**config.mk**
```make
export PLATFORM = asap7
export DESIGN_NAME = rgb_pwm_driver
export DESIGN_NICKNAME = d
export VERILOG_FILES = /design/src/rtl/rgb_pwm_driver.sv
export SDC_FILE = /design/constraint.sdc
export NUM_CORES = 1
export LEC_CHECK = 0
export ABC_CLOCK_PERIOD_IN_PS = 700
export BUFFER_PORTS_ARGS = -buffer_cell BUFx2_ASAP7_75t_R
export CAP_MARGIN = 0
export CORE_MARGIN = 1
export CORE_UTILIZATION = 25
export CORNER = WC
export DETAILED_ROUTE_END_ITERATION = 10
export PLACE_DENSITY_LB_ADDON = 0.2
export SLEW_MARGIN = 10
export SYNTH_ARGS = -nofsm -noshare
export SYNTH_HDL_FRONTEND = slang
export SYNTH_SLANG_ARGS = --single-unit
export TNS_END_PERCENT = 30
```
**constraint.sdc**
```tcl
# times in ps, capacitances in fF
create_clock -name clk_100mhz -period 700 [get_ports clk_100mhz]
set_clock_uncertainty 5 [all_clocks]
set_input_delay 105 -clock clk_100mhz [delete_from_list [all_inputs] [get_ports clk_100mhz]]
set_output_delay 105 -clock clk_100mhz [all_outputs]
set_load 0.5 [all_outputs]
```
**src/rtl/rgb_pwm_driver.sv**
```systemverilog
// rgb_pwm_driver: four RGB LEDs driven by 8-bit PWM, updated by commands only at frame boundaries
// clk_100mhz/rst_n     : clock, asynchronous active-low reset
// cmd_valid/cmd_ready  : command handshake; cmd_ready is low while a command waits for the frame boundary
// cmd_all/cmd_led      : target all LEDs, or the single LED cmd_led
// cmd_r/cmd_g/cmd_b    : per-colour duty, 0 = off, 255 = on for 255/256 of the frame
// cmd_blink            : gate the target LED with the blink phase
// ledR/ledG/ledB       : registered LED drives, bit n is LED n
// frame_start          : one-cycle pulse on the first cycle of each PWM frame
module rgb_pwm_driver #(
   parameter int PRESCALE   = 390,
   parameter int BLINK_BIT  = 26,
   parameter int ACTIVE_LOW = 1
) (
   input  logic       clk_100mhz,
   input  logic       rst_n,
   input  logic       cmd_valid,
   output logic       cmd_ready,
   input  logic       cmd_all,
   input  logic [1:0] cmd_led,
   input  logic [7:0] cmd_r,
   input  logic [7:0] cmd_g,
   input  logic [7:0] cmd_b,
   input  logic       cmd_blink,
   output logic [3:0] ledR,
   output logic [3:0] ledG,
   output logic [3:0] ledB,
   output logic       frame_start
);
   localparam logic OFF = (ACTIVE_LOW != 0);
   typedef enum logic {IDLE, PENDING} state_t;
   state_t      state;
   logic [15:0] presc;
   logic [7:0]  pwm_cnt;
   logic [31:0] blink_cnt;
   logic        step;
   logic        boundary;
   logic [7:0]  duty_r [4];
   logic [7:0]  duty_g [4];
   logic [7:0]  duty_b [4];
   logic [3:0]  blink_f;
   logic        sh_all;
   logic [1:0]  sh_led;
   logic [7:0]  sh_r;
   logic [7:0]  sh_g;
   logic [7:0]  sh_b;
   logic        sh_blink;
   logic [3:0]  on_r;
   logic [3:0]  on_g;
   logic [3:0]  on_b;

   assign step     = presc == 16'(PRESCALE - 1);
   // last cycle of the frame: the only point where active registers may change
   assign boundary = step && pwm_cnt == 8'hFF;

   always_comb begin
      on_r = '0;
      on_g = '0;
      on_b = '0;
      for (int i = 0; i < 4; i++) begin
         on_r[i] = (pwm_cnt < duty_r[i]) && (!blink_f[i] || blink_cnt[BLINK_BIT]);
         on_g[i] = (pwm_cnt < duty_g[i]) && (!blink_f[i] || blink_cnt[BLINK_BIT]);
         on_b[i] = (pwm_cnt < duty_b[i]) && (!blink_f[i] || blink_cnt[BLINK_BIT]);
      end
   end

   always_ff @(posedge clk_100mhz or negedge rst_n) begin
      if (!rst_n) begin
         presc       <= '0;
         pwm_cnt     <= '0;
         blink_cnt   <= '0;
         frame_start <= 1'b0;
         ledR        <= {4{OFF}};
         ledG        <= {4{OFF}};
         ledB        <= {4{OFF}};
      end else begin
         presc       <= step ? '0 : presc + 16'd1;
         pwm_cnt     <= pwm_cnt + 8'(step);
         blink_cnt   <= blink_cnt + 32'd1;
         frame_start <= boundary;
         ledR        <= on_r ^ {4{OFF}};
         ledG        <= on_g ^ {4{OFF}};
         ledB        <= on_b ^ {4{OFF}};
      end
   end

   always_ff @(posedge clk_100mhz or negedge rst_n) begin
      if (!rst_n) begin
         state     <= IDLE;
         cmd_ready <= 1'b0;
         sh_all    <= 1'b0;
         sh_led    <= '0;
         sh_r      <= '0;
         sh_g      <= '0;
         sh_b      <= '0;
         sh_blink  <= 1'b0;
         blink_f   <= '0;
         for (int i = 0; i < 4; i++) begin
            duty_r[i] <= '0;
            duty_g[i] <= '0;
            duty_b[i] <= '0;
         end
      end else if (state == IDLE) begin
         cmd_ready <= 1'b1;
         if (cmd_valid && cmd_ready) begin
            sh_all    <= cmd_all;
            sh_led    <= cmd_led;
            sh_r      <= cmd_r;
            sh_g      <= cmd_g;
            sh_b      <= cmd_b;
            sh_blink  <= cmd_blink;
            state     <= PENDING;
            cmd_ready <= 1'b0;
         end
      end else if (boundary) begin
         for (int i = 0; i < 4; i++) begin
            if (sh_all || sh_led == 2'(i)) begin
               duty_r[i]  <= sh_r;
               duty_g[i]  <= sh_g;
               duty_b[i]  <= sh_b;
               blink_f[i] <= sh_blink;
            end
         end
         state     <= IDLE;
         cmd_ready <= 1'b1;
      end
   end
endmodule
```
**asap7_excerpts/config.mk**
```make
# Excerpt of asap7/config.mk
# A value set with ?= is a default, which the design's own settings replace.
export DONT_USE_CELLS          = *x1p*_ASAP7* *xp*_ASAP7*
export DONT_USE_CELLS          += SDF* ICG*
export IO_PLACER_H             ?= M4
export IO_PLACER_V             ?= M5
export PLACE_DENSITY ?= 0.60
export MIN_ROUTING_LAYER       ?= M2
export MIN_CLK_ROUTING_LAYER   ?= M4
export MAX_ROUTING_LAYER       ?= M7
```
**asap7_excerpts/tech.lef**
```lef
# Excerpt of asap7/lef/asap7_tech_1x_201209.lef
LAYER M2
  TYPE ROUTING ;
  DIRECTION HORIZONTAL ;
  WIDTH 0.018 ;
  PITCH 0.045 0.036 ;
END M2
LAYER M3
  TYPE ROUTING ;
  DIRECTION VERTICAL ;
  PITCH 0.036 ;
  WIDTH 0.018 ;
END M3
LAYER M4
  TYPE ROUTING ;
  DIRECTION HORIZONTAL ;
  PITCH 0.048 ;
  WIDTH 0.024 ;
END M4
LAYER M5
  TYPE ROUTING ;
  DIRECTION VERTICAL ;
  PITCH 0.048 ;
  WIDTH 0.024 ;
END M5
LAYER M6
  TYPE ROUTING ;
  DIRECTION HORIZONTAL ;
  PITCH 0.064 ;
  WIDTH 0.032 ;
END M6
LAYER M7
  TYPE ROUTING ;
  DIRECTION VERTICAL ;
  PITCH 0.064 ;
  WIDTH 0.032 ;
  TYPE ROUTING ;
  DIRECTION VERTICAL ;
END M7
# Excerpt of asap7/lef/asap7sc7p5t_28_R_1x_220121a.lef
SITE asap7sc7p5t
  CLASS CORE ;
  SIZE 0.054 BY 0.270 ;
END asap7sc7p5t
```
**asap7_excerpts/setRC.tcl**
```tcl
# Excerpt of asap7/setRC.tcl
# Resistance in kohm and capacitance in fF, per um of wire. Final timing uses extracted values instead.
set_layer_rc -layer M2 -resistance 4.62311E-02 -capacitance 1.84542E-01
set_layer_rc -layer M3 -resistance 3.63251E-02 -capacitance 1.53955E-01
set_layer_rc -layer M4 -resistance 2.03083E-02 -capacitance 1.89434E-01
set_layer_rc -layer M5 -resistance 1.93005E-02 -capacitance 1.71593E-01
set_layer_rc -layer M6 -resistance 1.18619E-02 -capacitance 1.76146E-01
set_layer_rc -layer M7 -resistance 1.25311E-02 -capacitance 1.47030E-01
set_wire_rc -signal -resistance 3.23151E-02 -capacitance 1.73323E-01
set_wire_rc -clock -resistance 5.13971E-02 -capacitance 1.44549E-01
```
**asap7_excerpts/cells.lib**
```liberty
/* Parts of the Liberty data used for synthesis and timing (excerpt, values as in the source). It
   holds, for a selection of cell families, the type with the most instances after synthesis. It
   also covers part of the worst setup path after synthesis. Delay tables are given for some arcs of
   that path, cut to the rows and columns near its slews and loads. Of an arc's conditions, only
   those that set its delay on the path are kept. All files have the units and conditions of the
   first. Other cells, attributes and tables are omitted. */
/* asap7/lib/NLDM/asap7sc7p5t_AO_RVT_SS_nldm_211120.lib.gz */
library (asap7sc7p5t_AO_RVT_SS_nldm_211120) {
  delay_model : table_lookup;
  capacitive_load_unit (1,ff);
  leakage_power_unit : "1pW";
  time_unit : "1ps";
  voltage_unit : "1V";
  nom_temperature : 100;
  nom_voltage : 0.63;
  operating_conditions (PVT_0P63V_100C) {
    process : 1;
    temperature : 100;
    voltage : 0.63;
  }
  cell (AOI21x1_ASAP7_75t_R) {
    area : 0.11664;
    leakage_power () {
      value : 1808.77;
    }
    pin (Y) {
      direction : output;
      function : "(!A1 * !B) + (!A2 * !B)";
      max_capacitance : 23.04;
    }
    pin (A1) {
      direction : input;
      capacitance : 1.02945;
      rise_capacitance : 1.02081;
      fall_capacitance : 1.02945;
    }
    pin (A2) {
      direction : input;
      capacitance : 0.885352;
      rise_capacitance : 0.885352;
      fall_capacitance : 0.883103;
    }
    pin (B) {
      direction : input;
      capacitance : 1.06635;
      rise_capacitance : 1.06635;
      fall_capacitance : 1.06424;
    }
  }
}
/* asap7/lib/NLDM/asap7sc7p5t_INVBUF_RVT_SS_nldm_220122.lib.gz */
library (asap7sc7p5t_INVBUF_RVT_SS_nldm_211120) {
  lu_table_template (delay_template_7x7_x1) {
    variable_1 : input_net_transition;
    variable_2 : total_output_net_capacitance;
  }
  cell (BUFx2_ASAP7_75t_R) {
    area : 0.0729;
    leakage_power () {
      value : 1885.9;
    }
    pin (Y) {
      direction : output;
      function : "A";
      max_capacitance : 92.16;
      timing () {
        related_pin : "A";
        timing_sense : positive_unate;
        timing_type : combinational;
        cell_fall (delay_template_7x7_x1) {
          index_1 ("10, 20, 40");
          index_2 ("1.44, 2.88, 5.76");
          values ( \
            "29.3422, 33.9744, 41.8852", \
            "32.9584, 37.607, 45.5072", \
            "39.9892, 44.6455, 52.5143" \
          );
        }
      }
    }
    pin (A) {
      direction : input;
      capacitance : 0.5065;
      rise_capacitance : 0.5065;
      fall_capacitance : 0.506375;
    }
  }
  cell (INVx1_ASAP7_75t_R) {
    area : 0.04374;
    leakage_power () {
      value : 707.158;
    }
    pin (Y) {
      direction : output;
      function : "!A";
      max_capacitance : 46.08;
    }
    pin (A) {
      direction : input;
      capacitance : 0.578766;
      rise_capacitance : 0.578766;
      fall_capacitance : 0.578112;
    }
  }
}
/* asap7/lib/NLDM/asap7sc7p5t_SEQ_RVT_SS_nldm_220123.lib */
library (asap7sc7p5t_SEQ_RVT_SS_nldm_220123) {
  lu_table_template (delay_template_7x7) {
    variable_1 : input_net_transition;
    variable_2 : total_output_net_capacitance;
  }
  cell (DFFASRHQNx1_ASAP7_75t_R) {
    area : 0.37908;
    leakage_power () {
      value : 4004.39;
    }
    pin (QN) {
      direction : output;
      function : "IQN";
      max_capacitance : 46.08;
      timing () {
        related_pin : "CLK";
        timing_sense : non_unate;
        timing_type : rising_edge;
        cell_fall (delay_template_7x7) {
          index_1 ("5, 10");
          index_2 ("2.88, 5.76");
          values ( \
            "103.894, 124.444", \
            "105.75, 126.286" \
          );
        }
      }
    }
    pin (CLK) {
      direction : input;
      capacitance : 0.433982;
      rise_capacitance : 0.433982;
      fall_capacitance : 0.433396;
    }
    pin (D) {
      direction : input;
      capacitance : 0.527811;
      rise_capacitance : 0.527811;
      fall_capacitance : 0.521693;
    }
    pin (RESETN) {
      direction : input;
      capacitance : 0.704025;
      rise_capacitance : 0.704025;
      fall_capacitance : 0.701066;
    }
    pin (SETN) {
      direction : input;
      capacitance : 1.02641;
      rise_capacitance : 1.02641;
      fall_capacitance : 1.0259;
    }
    ff (IQN,IQNN) {
      clear : "!SETN";
      clocked_on : "CLK";
      next_state : "!D";
      preset : "!RESETN";
    }
  }
}
/* asap7/lib/NLDM/asap7sc7p5t_SIMPLE_RVT_SS_nldm_211120.lib.gz */
library (asap7sc7p5t_SIMPLE_RVT_SS_nldm_211120) {
  lu_table_template (delay_template_7x7_x1) {
    variable_1 : input_net_transition;
    variable_2 : total_output_net_capacitance;
  }
  cell (AND2x2_ASAP7_75t_R) {
    area : 0.08748;
    leakage_power () {
      value : 2258.46;
    }
    pin (Y) {
      direction : output;
      function : "(A * B)";
      max_capacitance : 92.16;
    }
    pin (A) {
      direction : input;
      capacitance : 0.447496;
      rise_capacitance : 0.447496;
      fall_capacitance : 0.437154;
    }
    pin (B) {
      direction : input;
      capacitance : 0.490388;
      rise_capacitance : 0.489888;
      fall_capacitance : 0.490388;
    }
  }
  cell (OR4x1_ASAP7_75t_R) {
    area : 0.10206;
    pin (Y) {
      direction : output;
      function : "(A) + (B) + (C) + (D)";
      max_capacitance : 46.08;
      timing () {
        related_pin : "C";
        timing_sense : positive_unate;
        timing_type : combinational;
        cell_fall (delay_template_7x7_x1) {
          index_1 ("20, 40");
          index_2 ("0.72, 1.44, 2.88, 5.76");
          values ( \
            "58.7006, 65.0076, 75.1061, 91.827", \
            "62.1578, 68.4598, 78.5703, 95.2756" \
          );
        }
      }
      timing () {
        related_pin : "D";
        timing_sense : positive_unate;
        timing_type : combinational;
        cell_fall (delay_template_7x7_x1) {
          index_1 ("20, 40, 80, 160");
          index_2 ("0.72, 1.44, 2.88");
          values ( \
            "59.705, 66.0229, 76.118", \
            "62.8918, 69.2171, 79.3043", \
            "68.3739, 74.7798, 84.9038", \
            "75.2236, 81.9544, 92.5313" \
          );
        }
      }
    }
    pin (A) {
      direction : input;
      capacitance : 0.553988;
      rise_capacitance : 0.553988;
      fall_capacitance : 0.55117;
    }
    pin (B) {
      direction : input;
      capacitance : 0.50988;
      rise_capacitance : 0.503481;
      fall_capacitance : 0.50988;
    }
    pin (C) {
      direction : input;
      capacitance : 0.505853;
      rise_capacitance : 0.497947;
      fall_capacitance : 0.505853;
    }
    pin (D) {
      direction : input;
      capacitance : 0.524946;
      rise_capacitance : 0.515291;
      fall_capacitance : 0.524946;
    }
  }
  cell (OR5x1_ASAP7_75t_R) {
    area : 0.11664;
    pin (Y) {
      direction : output;
      function : "(A) + (B) + (C) + (D) + (E)";
      max_capacitance : 46.08;
      timing () {
        related_pin : "E";
        timing_sense : positive_unate;
        timing_type : combinational;
        cell_fall (delay_template_7x7_x1) {
          index_1 ("40, 80");
          index_2 ("0.72, 1.44, 2.88, 5.76");
          values ( \
            "76.7967, 83.8743, 95.0801, 113.129", \
            "81.9727, 89.0235, 100.183, 118.266" \
          );
        }
      }
    }
    pin (A) {
      direction : input;
      capacitance : 0.483058;
      rise_capacitance : 0.483058;
      fall_capacitance : 0.480976;
    }
    pin (B) {
      direction : input;
      capacitance : 0.434739;
      rise_capacitance : 0.428503;
      fall_capacitance : 0.434739;
    }
    pin (C) {
      direction : input;
      capacitance : 0.433194;
      rise_capacitance : 0.425076;
      fall_capacitance : 0.433194;
    }
    pin (D) {
      direction : input;
      capacitance : 0.434474;
      rise_capacitance : 0.424912;
      fall_capacitance : 0.434474;
    }
    pin (E) {
      direction : input;
      capacitance : 0.47167;
      rise_capacitance : 0.461119;
      fall_capacitance : 0.47167;
    }
  }
  cell (XOR2x2_ASAP7_75t_R) {
    area : 0.16038;
    pin (Y) {
      direction : output;
      function : "(A * !B) + (!A * B)";
      max_capacitance : 92.16;
      timing () {
        related_pin : "B";
        timing_sense : negative_unate;
        timing_type : combinational;
        when : "A";
        cell_rise (delay_template_7x7_x1) {
          index_1 ("20, 40");
          index_2 ("1.44, 2.88");
          values ( \
            "53.2917, 59.2748", \
            "59.9333, 65.8999" \
          );
        }
      }
    }
    pin (A) {
      direction : input;
      capacitance : 0.847255;
      rise_capacitance : 0.783507;
      fall_capacitance : 0.847255;
    }
    pin (B) {
      direction : input;
      capacitance : 0.901156;
      rise_capacitance : 0.901156;
      fall_capacitance : 0.893152;
    }
  }
}
```
# == Use of the excerpt's cells after synthesis ==
# synth_cells_by_type
lib_cell,count,area_um2
DFFASRHQNx1,194,73.542
AND2x2,112,9.798
AOI21x1,86,10.031
BUFx2,66,4.811
INVx1,43,1.881
XOR2x2,26,4.170
OR4x1,8,0.816
OR5x1,4,0.467
other types (24),321,34.467
total,860,139.983

# == Cell delays on the worst setup path before layout ==
# OpenSTA, ideal clock, no wires.
# synth_launch
path_type,register to register
launch_clk_at_ps,0.0
# synth_path_arcs
lib_cell,arc,edges,in_slew_ps,load_fF,cell_delay_ps,t_out_ps
DFFASRHQNx1,CLK->QN,rise->fall,0.0,3.27,104.8,104.8
OR5x1,E->Y,fall->fall,63.8,2.75,97.1,201.9
OR5x1,E->Y,fall->fall,47.7,0.51,75.7,277.6
BUFx2,A->Y,fall->fall,23.9,4.17,42.5,320.1
OR4x1,C->Y,fall->fall,28.0,2.80,75.9,396.1
OR4x1,D->Y,fall->fall,43.8,2.80,79.3,475.4
OR4x1,D->Y,fall->fall,43.8,2.80,79.3,554.6
OR4x1,D->Y,fall->fall,43.8,0.89,64.9,619.6
XOR2x2,B->Y,fall->rise,24.8,0.53,51.1,670.7
# synth_capture
arrival_ps,670.7
required_time_ps,660.8
setup_slack_ps,-9.9

==> out/results.ini <==
[status]
outcome=finished, final reports clean

[setup_path]
cp-start-kind=flip-flop
worstPathRequired_ps=778
cp_slowest_cell=DFFASRHQNx1
path_cells=OR5x1 > OR5x1 > OR4x1 > OR4x1 > OR4x1 > OR4x1 > XOR2x2
cp-end-kind=flip-flop
critical_path_buf_inv_count=0
crit_family=simple AND/OR/NAND/NOR gates
worstReg2RegEnd=blink_cnt[26]
reg2reg_from=blink_cnt[2]
path_class=reg -> reg
regToRegSetupSlack_ps=42
cpPeakStageDelay_ps=104
arrival_ps=736
reg2reg_depth=7
crit_top_cell=OR4x1
cp_max_fo=4

[drt]
post_drt_wl_per_cell_um=2.33
dr.pass1.iters=4
drc=0
drt_iter0_markers=217
num_vias=8419
antenna_left=0
avgViaCountPerCell=6.66
routed_wirelength_um=2950

[place]
place_ws_ps=46.2
portBuffers=44
dp_hpwl_um=2040
place_congestion=0.530
placed_area_um2=154

[final_layout]
stdcell_area_um2=161
drive_gt1_share_pct=33.5
layout_common_cells=DFFASRHQNx1 (194), TIEHIx1 (194), AND2x2 (112)
antenna_cells=0
fin_nets=1110
syn_to_final_growth_pct=15.2

[floorplan]
dieArea_um2=659
top_level_ports=45
core_um2=554
rows=87
initial_core_util_pct=25.3
chipWidth_um=25.7
die_h_um=25.7

[timing]
max_freq_mhz=1520
post-route-period-util_pct=93.9
worst_slew_pin_slew_ps=230
finalSetupViolCount=0
slew_violations=0
layout_min_cycle_time_ps=658
worst_slack_ps=42.4
rsz0062_at_grt=no
final.setup.tns_ps=0
whs_ps=11.5
hold_viol_final=0
slew_headroom_pct=28.2

[yosys]
yosysWarningCount=1
synthArstFlopShare_pct=100
synthCells=860
synth_seq_area_share_pct=52.5
synth-seq-cells=194
syn_area_per_cell_um2=0.163
synth_cell_types=32
synthFlopType=DFFASRHQNx1
syn_area_um2=140

[global_routing]
grt_max_degree=62
grtUsageTotal_pct=5.66
overflow=0
grt_pass1_wl_um=4580
grt_pass1_vias=7731

[pwr]
irDropWorstVdd_uv=1430
total_power_mw=0.428
total_leakage_power_nw=1850
p_per_area_nw_per_um2=2650

[clock_network]
clock_sinks=194
cts_buffers=17
cts.repair.resized=0
clock_latency_ps=119
clkSlewWorstSetupHoldPaths_ps=21
cts-root-buf=BUFx8
cts_tree=built
clockBufferDepth=2
cts_setup_buffers=0
cts_hold_buf=1
htreeDepth=4

[hold_path]
hold_depth=2
min-delay-start=cmd_b[6]
min_path_type=in -> reg
holdPathEnd=sh_b[6]

[run]
drv_cap=0

## flip-flops by register name, indices dropped and copies added, names as in the netlist
| register | count |
|---|---|
| pwm_cnt | 8 |
| frame_start | 1 |
| sh_led | 2 |
| sh_blink | 1 |
| cmd_ready | 1 |
| blink_cnt | 27 |
| blink_f | 4 |
| ledR | 4 |
| sh_g | 8 |
| sh_r | 8 |
| ledG | 4 |
| duty_g | 32 |
| ledB | 4 |
| presc | 16 |
| sh_b | 8 |
| state | 1 |
| duty_b | 32 |
| sh_all | 1 |
| duty_r | 32 |
## synth_stat cells (5+ instances only)
cell,instances,area (um^2)
AO22x1,5,0.656
AO221x1,7,1.02
NOR2x1,38,3.32
OAI21x1,15,1.75
OR3x1,25,2.19
OR2x2,25,2.19
OA21x2,23,2.35
AOI21x1,86,10.0
INVx1,43,1.88
DFFASRHQNx1,194,73.5
NAND2x1,28,2.45
OA222x2,7,1.22
OA22x2,7,1.02
XNOR2x2,17,2.73
MAJx2,32,4.20
XOR2x2,26,4.17
AND3x1,10,0.875
BUFx2,66,4.81
AND2x2,112,9.80
OR4x1,8,0.816
OA211x2,8,0.933
AO21x1,54,4.72
## worst register-to-register path: stages, from the launching register on
cell and delay (ps):
DFFASRHQNx1 104, OR5x1 81, OR5x1 80, OR4x1 80, OR4x1 78, OR4x1 78
OR4x1 67, XOR2x2 52
## how the worst max path moves through the flow
stage	start	end	depth (start not counted)
after global placement	blink_cnt[2]	blink_cnt[26]	7
after global routing	blink_cnt[2]	blink_cnt[26]	7
after detailed placement	blink_cnt[2]	blink_cnt[26]	7
final	blink_cnt[2]	blink_cnt[26]	7
after floorplan	blink_cnt[1]	blink_cnt[26]	8
after CTS	blink_cnt[2]	blink_cnt[26]	7
## kinds of logic after synthesis
group / synth area share [%]
buffers and inverters: 4.78
other: 0.0312
AO/OA/AOI/OAI: 18.1
AND/OR/NAND/NOR: 16.6
adder cells (fa/ha/maj): 3.00
flip-flops: 52.5
XOR/XNOR: 4.93
## power breakdown
group | internal [mW] | switching [mW]
logic | 0.00225 | 0.0116
registers | 0.158 | 0
clock network | 0.152 | 0.103
## per-layer routing
metal  global-route usage (%)  wire [um]  vias to the layer above
M1                          -          -                     3132
M2                       13.7       1330                     5016
M3                       10.8       1410                      223
M4                       1.59        129                       48
M5                       1.77         74                        0
M6                          0          0                        0
M7                          0          0                        -
## stage by stage
stage | cells | util (%)
2_1_floorplan | 1053 | -
3_3_place_gp | 1233 | 27.8
3_5_place_dp | 1233 | 27.8
4_1_cts | 1264 | 29.1
5_1_grt | 1264 | 29.1
6_report | 1264 | 29.1
## area by class of cell
type	instances	area, um^2
inverter	43	1.88
timing repair buffer	73	5.74
tap	174	5.07
sequential	194	73.5
tie	194	8.49
multi-input combinational	556	59.7
clock buffer	24	6.28
clock inverter	6	0.569
fill	2477	393
No activity file was read; power rests on OpenSTA's default activity.
